<file path="config.mk">
export PLATFORM = ihp-sg13g2
export DESIGN_NAME = pipeline_controller
export DESIGN_NICKNAME = d
export VERILOG_FILES = /design/src/rtl/pipeline_controller.sv
export SDC_FILE = /design/constraint.sdc
export NUM_CORES = 1
export LEC_CHECK = 0
export ABC_AREA = 1
export BUFFER_PORTS_ARGS = -buffer_cell sg13g2_buf_2
export CAP_MARGIN = 20
export CORE_AREA = 30 30 123 126
export CTS_CLUSTER_DIAMETER = 40
export DETAILED_ROUTE_END_ITERATION = 10
export DIE_AREA = 0 0 153 156
export GPL_TIMING_DRIVEN = 0
export PLACE_DENSITY = 0.79
export SLEW_MARGIN = 0
export SYNTH_ARGS = -nofsm -noshare
export SYNTH_HDL_FRONTEND = slang
export SYNTH_SLANG_ARGS = --single-unit
</file>
<file path="constraint.sdc">
create_clock -name i_clk -period 2.2 [get_ports i_clk]
set_clock_uncertainty 0.15 [all_clocks]
set_input_delay 0.22 -clock i_clk [delete_from_list [all_inputs] [get_ports i_clk]]
set_output_delay 0.22 -clock i_clk [all_outputs]
set_load 0.03 [all_outputs]
</file>
<file path="src/rtl/pipeline_controller.sv">
// Purpose: run/step/halt sequencing, load-use stall and decode-branch flush control for the 5-stage pipeline.
// Latency: state is registered (commands take effect on the next edge); all enables are combinational from state and hazard inputs.
// Backpressure: none accepted; o_pipe_enable=0 freezes every pipeline register, load-use holds PC and IF/ID for one cycle.
// Optional: define STALL_COUNTER_EN to add o_stall_count (saturating count of load-use stall cycles).
module pipeline_controller #(
    parameter int NB_REG   = 5,
    parameter int NB_COUNT = 32
) (
    input  logic                i_clk,
    input  logic                i_reset,
    input  logic                i_run,
    input  logic                i_step,
    input  logic                i_clear,
    input  logic                i_halt_wb,
    input  logic                i_idex_mem_read,
    input  logic [NB_REG-1:0]   i_idex_rt,
    input  logic [NB_REG-1:0]   i_ifid_rs,
    input  logic [NB_REG-1:0]   i_ifid_rt,
    input  logic                i_ifid_uses_rt,
    input  logic                i_branch_taken,
    output logic                o_pipe_enable,
    output logic                o_pc_write,
    output logic                o_ifid_write,
    output logic                o_ifid_flush,
    output logic                o_idex_bubble,
    output logic [1:0]          o_state,
`ifdef STALL_COUNTER_EN
    output logic [NB_COUNT-1:0] o_stall_count,
`endif
    output logic [NB_COUNT-1:0] o_cycle_count
);

    typedef enum logic [1:0] {
        IDLE = 2'b00,
        RUN  = 2'b01,
        STEP = 2'b10,
        DONE = 2'b11
    } state_t;

    localparam logic [NB_COUNT-1:0] COUNT_MAX = '1;

    state_t state;
    state_t state_nxt;
    logic   load_use;

    // State register; reset always lands in IDLE so a step can never be left half-done.
    always_ff @(posedge i_clk) begin
        if (i_reset) begin
            state <= IDLE;
        end else begin
            state <= state_nxt;
        end
    end

    // Next-state: run beats step from IDLE, a step is always exactly one enabled cycle.
    always_comb begin
        state_nxt = state;
        case (state)
            IDLE: begin
                if (i_run) begin
                    state_nxt = RUN;
                end else if (i_step) begin
                    state_nxt = STEP;
                end
            end
            RUN: begin
                if (i_halt_wb) begin
                    state_nxt = DONE;
                end
            end
            STEP: begin
                state_nxt = i_halt_wb ? DONE : IDLE;
            end
            DONE: begin
                if (i_clear) begin
                    state_nxt = IDLE;
                end
            end
            default: state_nxt = IDLE;
        endcase
    end

    // Enable and hazard outputs; a stall overrides a taken branch because ID operands are stale.
    always_comb begin
        o_pipe_enable = (state == RUN) || (state == STEP);
        load_use      = i_idex_mem_read && (i_idex_rt != '0) &&
                        ((i_idex_rt == i_ifid_rs) ||
                         (i_ifid_uses_rt && (i_idex_rt == i_ifid_rt)));
        o_pc_write    = 1'b0;
        o_ifid_write  = 1'b0;
        o_ifid_flush  = 1'b0;
        o_idex_bubble = 1'b0;
        if (o_pipe_enable) begin
            o_pc_write    = ~load_use;
            o_ifid_write  = ~load_use;
            o_idex_bubble = load_use;
            o_ifid_flush  = i_branch_taken & ~load_use;
        end
    end

    assign o_state = state;

    // Enabled-cycle counter, saturating; i_clear leaves it alone so the debugger can read it after DONE.
    always_ff @(posedge i_clk) begin
        if (i_reset) begin
            o_cycle_count <= '0;
        end else if (o_pipe_enable && (o_cycle_count != COUNT_MAX)) begin
            o_cycle_count <= o_cycle_count + 1'b1;
        end
    end

`ifdef STALL_COUNTER_EN
    // Load-use stall counter, saturating.
    always_ff @(posedge i_clk) begin
        if (i_reset) begin
            o_stall_count <= '0;
        end else if (o_pipe_enable && load_use && (o_stall_count != COUNT_MAX)) begin
            o_stall_count <= o_stall_count + 1'b1;
        end
    end
`endif

endmodule

</file>
==> impl_metrics.env, run 1 <==
export IMPL_final_cells=483
export IMPL_ctsHoldBuffers=0
export IMPL_cp_arrival_ps=2340
export IMPL_portBuffers=61
export IMPL_fin_ws_ps=-198
export IMPL_boundaryPins=63
export IMPL_synth_most_common_cell="nand3_1"
export IMPL_num_antenna_cells=0
export IMPL_synthCells=303
export IMPL_totalNegativeSetupSlack_ps=-4900
export IMPL_r2r_start="o_cycle_count[0]"
export IMPL_r2r_cells=18
export IMPL_slew_headroom_pct=87.8
export IMPL_drv_fanout=0
export IMPL_syn_to_final_growth_pct=43.2
export IMPL_reg2reg_slack_ps=-200
export IMPL_numCtsBuffers=9
export IMPL_min_period_over_period_pct=109
export IMPL_hold_violations=0
export IMPL_fill_cells=438
export IMPL_worstMarginPinSlew_ps=306
export IMPL_crit_path_end_kind="flip-flop"
export IMPL_cts_tree="built"
export IMPL_ir_drop_mv=6.34
export IMPL_die_w_um=153
export IMPL_antenna_found_initial=0
export IMPL_holdPathEnd="o_state[0]"
export IMPL_grt_pass1_vias=2566
export IMPL_initial_core_util_pct=47.3
export IMPL_globalRouteTotalUtil_pct=6.25
export IMPL_drt_pass1_iter_count=4
export IMPL_rsz0062_at_grt="yes"
export IMPL_setup_violations=32
export IMPL_critPathMaxFanout=8
export IMPL_start_kind="flip-flop"
export IMPL_cts_clk_slew_worst_paths_ps=40
export IMPL_required_ps=2140
export IMPL_tap_cells=0
export IMPL_synthFlopType="dfrbpq_1"
export IMPL_yosysTopAreaCell="dfrbpq_1"
export IMPL_status="complete, but fails checks"
export IMPL_dieArea_sq_um=23900
export IMPL_hold_start="i_clear"
export IMPL_post_route_drc_count=0
export IMPL_routabilityCongestion=0.501
export IMPL_path_class="flip-flop to flip-flop"
export IMPL_maxSlewViolCount=0
export IMPL_synth_top_cell_area_share_pct=40.3
export IMPL_clock_latency_ps=230
export IMPL_drive_above_1_share_pct=28.6
export IMPL_grt_pass1_wl_um=16700
export IMPL_hold_depth=4
export IMPL_netlist_top_cells_count="nand3_1, nand2_1, nor2_1, dfrbpq_1, inv_1"
export IMPL_dp_cells=410
export IMPL_min_path_type="primary input to flip-flop"
export IMPL_htree_levels=3
export IMPL_cap_violations=0
export IMPL_power_density_nw_per_um2=421
export IMPL_violations="negative setup slack"
export IMPL_dp_hpwl_um=7920
export IMPL_synthTopCellsByArea="dfrbpq_1, nand3_1, xnor2_1, nand2_1, nor2_1"
export IMPL_die_height_um=156
export IMPL_wire_per_inst_um=23.3
export IMPL_hold_ws_ps=95.9
export IMPL_root_buffer="buf_4"
export IMPL_yosysSeqAreaShare_pct=40.3
export IMPL_fmax_mhz=417
export IMPL_r2r_end="o_cycle_count[17]"
export IMPL_synth_distinct_cells=25
export IMPL_fin_nets=502
export IMPL_seqCellArea_sq_um=1670
export IMPL_cts_num_sinks=34
export IMPL_fin_crit_ps=2400
export IMPL_core_sq_um=8750
export IMPL_syn_area_sq_um=4140
export IMPL_wl_um=11200
export IMPL_postRouteAntennaNets=0
export IMPL_grt_max_degree=9
export IMPL_drt_iter0_drc=217
export IMPL_ys_ff_latch=34
export IMPL_cts_max_path_buffers=2
export IMPL_avgSynthCellArea_sq_um=13.7
export IMPL_yosys_warnings=1
export IMPL_multiInputGateArea_sq_um=2300
export IMPL_leakage_nw=211
export IMPL_grt_overflow=0
export IMPL_viasPerCell=5.43
export IMPL_floorplan_rows=25
export IMPL_dr_total_vias=2623
[per-stage QoR]
step / utilization [%] / worst slack (ps) / power [mW] / instance area [sq um]
2_1_floorplan: - / -79.1 / 1.60 / 4390
3_3_place_gp: 56.4 / -415 / 1.84 / 4940
3_5_place_dp: 57.5 / -901 / 1.92 / 5030
4_1_cts: 66.0 / -94.7 / 2.41 / 5780
5_1_grt: 67.6 / -373 / 2.63 / 5920
6_report: 67.6 / -198 / 2.50 / 5920
[how the worst max path moves through the flow]
| stage | start | endpoint | cells after the start |
|---|---|---|---|
| after floorplan | o_cycle_count[0] | o_cycle_count[15] | 14 |
| after global placement | o_cycle_count[0] | o_cycle_count[3] | 14 |
| after detailed placement | o_cycle_count[0] | o_cycle_count[12] | 16 |
| after CTS | o_cycle_count[1] | o_cycle_count[4] | 17 |
| after global routing | o_cycle_count[0] | o_cycle_count[23] | 16 |
| final | o_cycle_count[0] | o_cycle_count[17] | 18 |
[per-layer routing]
layer,wire [um],vias to the layer above,GRT usage (%)
Metal1,-,1352,-
Metal2,6170,1161,17.3
Metal3,4310,108,8.75
Metal4,727,2,0.0577
Metal5,41,-,0
[kinds of logic after synthesis]
| logic type | share of synthesized area [%] |
|---|---|
| AOI/OAI and AO/OA | 8.16 |
| xor gates and xnor gates | 9.12 |
| buffers and inverters | 7.02 |
| DFF | 40.3 |
| other | 0.175 |
| and+or+nand+nor | 35.3 |
[where the power goes]
part | total (mW) | switching [mW] | internal, mW
combinational | 1.18 | 0.658 | 0.522
clock | 0.325 | 0.162 | 0.163
sequential | 0.991 | 0.0471 | 0.944
total | 2.50 | 0.867 | 1.63
[layout by cell type, fill, tap and decap left out, drive strengths merged]
master    n
inv      33
xnor2    23
dfrbpq   34
nand2b    8
nor3     12
a21oi    26
buf     155
o21ai     6
and2      2
nand4    10
nor2b     8
tiehi    34
a221oi    1
a22oi     3
nand3    40
nor2     39
nand2    46
xor2      3
[registers in the layout, summed over array words and instances (netlist names)]
register	count
o_state	2
o_cycle_count	32
[critical path, stage by stage (launching register included)]
cell      delay [ps]
dfrbpq_2         190
nand3_1          130
nor3_2           150
nand4_1          110
buf_2            120
nor3_2           130
nand4_1          140
buf_1            110
nor3_2            90
nand4_1          130
nor3_2           100
nand4_1          130
buf_4            110
buf_8             80
nand2_2           70
buf_8            110
buf_16            80
nand2_2           50
a21oi_2           60
[what timing repair did]
action	4_1_cts	5_1_grt
pin swaps	15	15
gates cloned	0	0
gates resized for setup	31	21
setup buffers	61	10
setup endpoints to repair	32	32
[cell type report]
cell class                 count  area share, %
multi-input combinational    227           38.9
inverter                      27           2.48
clock inverter                 6          0.551
buffer                        13           2.39
timing repair buffer         132           21.0
clock buffer                  10           2.33
sequential                    34           28.2
tie                           34           4.17
Power figures use the tool's default switching activity.
==> inputs of run 2 (changes only) <==
--- a/config.mk
+++ b/config.mk
@@ -8,12 +8,12 @@
 export ABC_AREA = 1
 export BUFFER_PORTS_ARGS = -buffer_cell sg13g2_buf_2
 export CAP_MARGIN = 20
-export CORE_AREA = 30 30 123 126
+export CORE_AREA = 30 30 115 118
 export CTS_CLUSTER_DIAMETER = 40
 export DETAILED_ROUTE_END_ITERATION = 10
-export DIE_AREA = 0 0 153 156
+export DIE_AREA = 0 0 145 148
 export GPL_TIMING_DRIVEN = 0
-export PLACE_DENSITY = 0.79
+export PLACE_DENSITY = 0.89
 export SLEW_MARGIN = 0
 export SYNTH_ARGS = -nofsm -noshare
 export SYNTH_HDL_FRONTEND = slang
==> constraint.sdc (replaced) <==
create_clock -name i_clk -period 2.8 [get_ports i_clk]
set_clock_uncertainty 0.15 [all_clocks]
set_input_delay 0.28 -clock i_clk [delete_from_list [all_inputs] [get_ports i_clk]]
set_output_delay 0.28 -clock i_clk [all_outputs]
set_load 0.03 [all_outputs]
==> run 2 against run 1 <==
The run now ends clean. Final cell count down 11%. Routed wire length fell by 14%. Highest routed layer unchanged. Utilization is 3.7 points higher. Clock power shrank 25%. Non-clock buffer count decreased by 50. Cell area down 11%. Combinational power decreased by 38%. Power is 29% lower. Sequential power decreased by 21%. First-iteration DRC count fell by 47%.
==> impl_metrics.env, run 2 (synthesis gave the netlist of run 1 again) <==
export IMPL_status="finished, final reports clean"
export IMPL_die_height_um=148
export IMPL_grt_overflow=0
export IMPL_dieArea_sq_um=21500
export IMPL_fin_nets=452
export IMPL_grt_max_degree=9
export IMPL_ir_drop_mv=9.57
export IMPL_core_sq_um=7340
export IMPL_critPathMaxFanout=6
export IMPL_dp_hpwl_um=8020
export IMPL_r2r_end="o_cycle_count[30]"
export IMPL_grtUsagemetal4_pct=0.191
export IMPL_r2r_start="o_cycle_count[0]"
export IMPL_layout_commonest_cell="buf_2"
export IMPL_largest_register_ffs=32
export IMPL_postPlaceCellArea_sq_um=5020
export IMPL_final_cells=432
export IMPL_totalNegativeSetupSlack_ps=0
export IMPL_fmax_mhz=387
export IMPL_dp_cells=410
export IMPL_grt_pass1_vias=2291
export IMPL_regMostFlops="o_cycle_count"
export IMPL_hold_depth=2
export IMPL_wl_um=9710
export IMPL_power_switching_mw=0.626
export IMPL_clock_latency_ps=220
export IMPL_cts_num_sinks=34
export IMPL_power_density_nw_per_um2=336
export IMPL_setup_violations=0
export IMPL_holdPathEnd="o_cycle_count[12]"
export IMPL_drive_above_1_share_pct=22.7
export IMPL_start_kind="flip-flop"
export IMPL_drt_iter0_drc=115
export IMPL_die_w_um=145
export IMPL_leakage_nw=150
export IMPL_drv_fanout=0
export IMPL_portBuffers=61
export IMPL_hold_start="i_reset"
export IMPL_min_path_type="primary input to flip-flop"
export IMPL_switching_share_pct=35.6
export IMPL_use_metal3_pct=9.60
export IMPL_cts_max_path_buffers=2
export IMPL_fin_ws_ps=213
export IMPL_post_route_drc_count=0
export IMPL_dr_total_vias=2318
export IMPL_required_ps=2750
export IMPL_r2r_cells=14
export IMPL_path_class="flip-flop to flip-flop"
export IMPL_min_period_over_period_pct=92.4
export IMPL_p_comb_share_pct=41.7
export IMPL_clock_power_share_pct=13.8
export IMPL_internal_power_mw=1.13
export IMPL_dp_worst_setup_slack_ps=-222
export IMPL_root_buffer="buf_4"
export IMPL_boundaryPins=63
export IMPL_final_cell_mix="buf_2, nand3_1, nand2_1, nor2_1"
export IMPL_cts_tree="built"
export IMPL_antenna_found_initial=0
export IMPL_initial_core_util_pct=56.3
export IMPL_cap_violations=0
export IMPL_routabilityCongestion=0.567
export IMPL_total_power_mw=1.76
export IMPL_rsz0062_at_grt="no"
export IMPL_crit_path_end_kind="flip-flop"
export IMPL_drt_pass1_iter_count=4
export IMPL_grt_busiest_layer="Metal2"
export IMPL_fin_crit_ps=2590
export IMPL_cts_clk_slew_worst_paths_ps=40
export IMPL_reg2reg_slack_ps=210
export IMPL_cp_arrival_ps=2530
export IMPL_viasPerCell=5.37
export IMPL_wire_per_inst_um=22.5
export IMPL_worstMarginPinSlew_ps=246
export IMPL_htree_levels=3
export IMPL_globalRouteTotalUtil_pct=6.26
export IMPL_final_area_sq_um=5240
export IMPL_num_antenna_cells=0
export IMPL_fin_util_pct=71.4
export IMPL_floorplan_rows=23
export IMPL_grt_use_metal2_pct=16.1
export IMPL_slew_headroom_pct=90.2
export IMPL_postRouteAntennaNets=0
export IMPL_maxSlewViolCount=0
export IMPL_numCtsBuffers=9
export IMPL_hold_violations=0
export IMPL_tap_cells=0
export IMPL_syn_to_final_growth_pct=26.8
export IMPL_pwr_share_seq_pct=44.5
export IMPL_grt_pass1_wl_um=15100
export IMPL_hold_ws_ps=162
[run 2: changes by cell type in the layout (fill, tap and decap cells not counted), sizes merged]
| cell | previous run | this run |
|---|---|---|
| buf | 155 | 104 |
[run 2: timing repair]
| action | CTS | global route |
|---|---|---|
| setup buffers | 3 | 4 |
| endpoints found under the hold margin | 0 | 0 |
| resized for setup | 1 | 2 |
| endpoints found under the setup margin | 25 | 25 |
| pin swaps | 3 | 4 |
| hold buffers | 0 | 0 |
[run 2: how the worst max path moves through the flow]
stage / from / to / slack [ps] / cells after the start
global placement: o_cycle_count[0] / o_cycle_count[3] / 230 / 14
CTS: o_cycle_count[0] / o_cycle_count[3] / 80 / 16
finish: o_cycle_count[0] / o_cycle_count[30] / 210 / 14
global route: o_cycle_count[0] / o_cycle_count[30] / 0.7 / 14
floorplan: o_cycle_count[0] / o_cycle_count[15] / 500 / 14
detailed placement: o_cycle_count[0] / o_cycle_count[22] / -220 / 16
[run 2: worst max-delay path, cell delays in order, from the launching register on]
cell      delay [ps]
dfrbpq_1         250
nand3_1          150
nor3_2           180
nand4_1          190
nor3_2           160
buf_1            160
nand3_1          100
nor3_1           150
nand4_1          210
nor3_2           150
nand3_1          260
nor3_2           140
nor2b_1          130
nor2_1            40
nor2_1            50
[run 2: power by group through the flow]
stage | Clock (mW) | Sequential, mW | Combinational, mW
final | 0.243 | 0.783 | 0.734
after global routing | 0.273 | 0.788 | 0.807
after CTS | 0.251 | 0.782 | 0.722
after detailed placement | 0 | 0.790 | 0.716
after global placement | 0 | 0.787 | 0.652
after floorplan | 0 | 0.831 | 0.421
[run 2: routing by layer]
metal   vias to the layer above  wire (um)  part of all wire [%]
Metal1                     1246          -                     -
Metal2                     1015       5210                    54
Metal3                       55       4130                    42
Metal4                        2        341                   3.5
Metal5                        -         30                  0.31
[run 2: layout make-up]
class | instances | area (sq um)
flip-flops and latches | 34 | 1670
multi-input cells | 227 | 2170
clock inverters | 6 | 32.7
fillers | 393 | 2100
tie cells | 34 | 247
repair buffers | 81 | 704
inverters | 27 | 147
clock buffers | 9 | 131
plain buffers | 14 | 143
==> inputs of run 3 (changes only) <==
==> config.mk (replaced) <==
export PLATFORM = ihp-sg13g2
export DESIGN_NAME = pipeline_controller
export DESIGN_NICKNAME = d
export VERILOG_FILES = /design/src/rtl/pipeline_controller.sv
export SDC_FILE = /design/constraint.sdc
export NUM_CORES = 1
export LEC_CHECK = 0
export BUFFER_PORTS_ARGS = -buffer_cell sg13g2_buf_2
export CORE_AREA = 30 30 112 115
export CTS_CLUSTER_DIAMETER = 40
export DETAILED_ROUTE_END_ITERATION = 10
export DIE_AREA = 0 0 142 145
export GPL_TIMING_DRIVEN = 0
export PLACE_DENSITY = 0.87
export SLEW_MARGIN = 0
export SYNTH_ARGS = -nofsm -noshare
export SYNTH_HDL_FRONTEND = slang
export SYNTH_SLANG_ARGS = --single-unit
==> run 3 against run 2 <==
Maximum frequency is 41% higher. Cell area is 11% lower. Clock power hardly changed. First-iteration DRC count is 28% lower. Global-route usage is 0.66 points lower. Flip-flop and latch count stayed put. Count of clock-buffer cells in the layout stayed put. Power is 43% lower. Routed wire length is 13% lower. Via count is 17% lower. Hold slack worse by 27 ps. Setup slack better by 750 ps. Critical path type unchanged. Critical endpoint is now o_cycle_count[22].
==> impl_metrics.env, run 3 <==
export IMPL_dp_worst_setup_slack_ps=1010
export IMPL_portBuffers=61
export IMPL_power_switching_mw=0.184
export IMPL_critPathMaxFanout=8
export IMPL_leakage_nw=154
export IMPL_wl_um=8470
export IMPL_netlist_top_cells_count="dfrbpq_1, nor2_1, mux2_1, o21ai_1"
export IMPL_critPathMaxStageDelay_ps=270
export IMPL_postCtsSetupBuffers=0
export IMPL_power_density_nw_per_um2=216
export IMPL_synth_compound_area_share_pct=7.05
export IMPL_drv_fanout=0
export IMPL_largest_register_ffs=32
export IMPL_hold_violations=0
export IMPL_dp_hpwl_um=6930
export IMPL_avgSynthCellArea_sq_um=15.9
export IMPL_globalRouteTotalUtil_pct=5.60
export IMPL_p_comb_share_pct=9.2
export IMPL_floorplan_rows=22
export IMPL_cpMaxStageDelayCell="nand4_1"
export IMPL_synthFlopType="dfrbpq_1"
export IMPL_cp_arrival_ps=1790
export IMPL_numCtsBuffers=9
export IMPL_cts_num_sinks=34
export IMPL_dieArea_sq_um=20600
export IMPL_synthCells=232
export IMPL_drt_iter0_drc=83
export IMPL_path_class="flip-flop to flip-flop"
export IMPL_internal_power_mw=0.824
export IMPL_synth_area_mux_share_pct=7.40
export IMPL_totalNegativeSetupSlack_ps=0
export IMPL_pwr_share_seq_pct=66.6
export IMPL_initial_core_util_pct=54.2
export IMPL_root_buffer="buf_4"
export IMPL_grt_overflow=0
export IMPL_required_ps=2750
export IMPL_synth_most_common_cell="dfrbpq_1"
export IMPL_r2r_cells=8
export IMPL_start_kind="flip-flop"
export IMPL_die_height_um=145
export IMPL_r2r_start="o_state[0]"
export IMPL_cts_clk_slew_worst_paths_ps=40
export IMPL_cp_startpoint="o_state[0]"
export IMPL_wire_per_inst_um=24.4
export IMPL_postRouteAntennaNets=0
export IMPL_crit_path_end_kind="flip-flop"
export IMPL_regMostFlops="o_cycle_count"
export IMPL_drive_above_1_share_pct=22.5
export IMPL_synth_xor_area_share_pct=5.53
export IMPL_slew_headroom_pct=86.7
export IMPL_reg2reg_slack_ps=960
export IMPL_crit_end="o_cycle_count[22]"
export IMPL_ctsResizeCount=0
export IMPL_maxSlewViolCount=0
export IMPL_die_w_um=142
export IMPL_synthSimpleGateAreaFrac_pct=30.9
export IMPL_grt_max_degree=9
export IMPL_synth_distinct_cells=31
export IMPL_r2r_end="o_cycle_count[22]"
export IMPL_min_path_type="primary input to flip-flop"
export IMPL_num_antenna_cells=0
export IMPL_ir_drop_mv=2.60
export IMPL_synthTopCellsByArea="dfrbpq_1, mux2_1, nor2_1, xor2_1, o21ai_1"
export IMPL_antenna_found_initial=0
export IMPL_drt_pass1_iter_count=4
export IMPL_cap_violations=0
export IMPL_hold_ws_ps=135
export IMPL_yosys_warnings=1
export IMPL_tap_cells=0
export IMPL_layout_commonest_cell="buf_2"
export IMPL_fin_nets=367
export IMPL_yosysSeqAreaShare_pct=45.3
export IMPL_viasPerCell=5.56
export IMPL_fill_cells=345
export IMPL_routabilityCongestion=0.576
export IMPL_grt_pass1_vias=1978
export IMPL_yosysTopAreaCell="dfrbpq_1"
export IMPL_ys_ff_latch=34
export IMPL_setup_violations=0
export IMPL_boundaryPins=63
export IMPL_synth_comb_area_leader="simple AND/OR/NAND/NOR gates"
export IMPL_final_cell_mix="buf_2, dfrbpq_1, tiehi, nor2_1, inv_1"
export IMPL_min_period_over_period_pct=65.7
export IMPL_fin_crit_ps=1840
export IMPL_dr_total_vias=1931
export IMPL_synth_top_cell_area_share_pct=45.3
export IMPL_fmax_mhz=544
export IMPL_fin_ws_ps=960
export IMPL_clock_power_share_pct=24.2
export IMPL_syn_area_sq_um=3680
export IMPL_grt_pass1_wl_um=12900
export IMPL_syn_to_final_growth_pct=27.2
export IMPL_clock_latency_ps=220
export IMPL_post_route_drc_count=0
export IMPL_core_sq_um=6790
export IMPL_ctsHoldBuffers=0
export IMPL_rsz0062_at_grt="no"
export IMPL_switching_share_pct=18.3
export IMPL_cts_max_path_buffers=2
export IMPL_status="finished, final reports clean"
export IMPL_htree_levels=3
export IMPL_worstMarginPinSlew_ps=334
export IMPL_cts_tree="built"
export IMPL_crit_chain="xnor2_1, inv_2, nand4_1, or2_1, buf_2, buf_1, nor3_1, mux2_1"
run 3: cell count changes after synthesis, sizes merged, moves of 6 or more:
cell	change
nor2	-7
or3	+7
mux2	+15
nor4	+6
inv	-15
xnor2	-18
buf	-6
a21oi	-13
nand2b	-7
nand2	-33
nand3	-31
o21ai	+8
xor2	+6
run 3: cell families (layout without fill, tap and decap cells):
| kind of cell | Yosys count | after routing |
|---|---|---|
| and+or+nand+nor | 120 | 120 |
| DFF | 34 | 34 |
| AOI/OAI and AO/OA | 28 | 28 |
| buffers and inverters | 20 | 102 |
| muxes | 15 | 15 |
| xor gates and xnor gates | 14 | 14 |
| other | 1 | 34 |
run 3: metrics by stage:
stage          util (%)  power (mW)  std cells  instance area (sq um)
2_1_floorplan         -       0.732        265                   3920
3_3_place_gp       65.9       0.768        326                   4470
3_5_place_dp       66.5       0.772        332                   4510
4_1_cts            68.9        1.01        347                   4680
5_1_grt            68.9        1.04        347                   4680
6_report           68.9        1.01        347                   4680
run 3: worst min-delay path by stage:
stage,from,end,slack (ps),cells past startpoint
floorplan,o_cycle_count[6],o_cycle_count[6],220,2
global placement,o_cycle_count[11],o_cycle_count[11],150,2
detailed placement,o_cycle_count[6],o_cycle_count[6],160,2
CTS,i_step,o_state[1],130,3
global route,i_step,o_state[1],130,3
finish,i_step,o_state[1],130,3
run 3: metal layers:
layer	global-route usage (%)	wire (um)	vias up	share of wire (%)
Metal1	-	-	1030	-
Metal2	14.3	4620	851	54
Metal3	8.67	3690	48	44
Metal4	0	163	2	1.9
Metal5	0	4	-	0.047
run 3: layout make-up:
type / count / area (sq um) / area share, %
clock inverter: 6 / 32.7 / 0.698
buffer: 8 / 67.1 / 1.44
sequential: 34 / 1670 / 35.6
multi-input combinational: 177 / 1870 / 40.0
clock buffer: 9 / 131 / 2.79
inverter: 12 / 67.1 / 1.44
tie: 34 / 247 / 5.28
timing repair buffer: 67 / 597 / 12.8
run 3: power groups by stage:
stage                     registers, mW  logic, mW  clock network [mW]
after floorplan                   0.686     0.0468                   0
after global placement            0.679     0.0888                   0
after detailed placement          0.679     0.0928                   0
after CTS                         0.671     0.0932               0.249
after global routing              0.671      0.101               0.271
final                             0.671     0.0931               0.244
run 3: critical path: cells and delay by family, from the launching register on:
| family | cells | cell delay [ps] |
|---|---|---|
| multiplexers | 1 | 200 |
| buffers and inverters | 3 | 340 |
| XOR/XNOR | 1 | 150 |
| AND/OR/NAND/NOR | 3 | 640 |
| flip-flops | 1 | 230 |
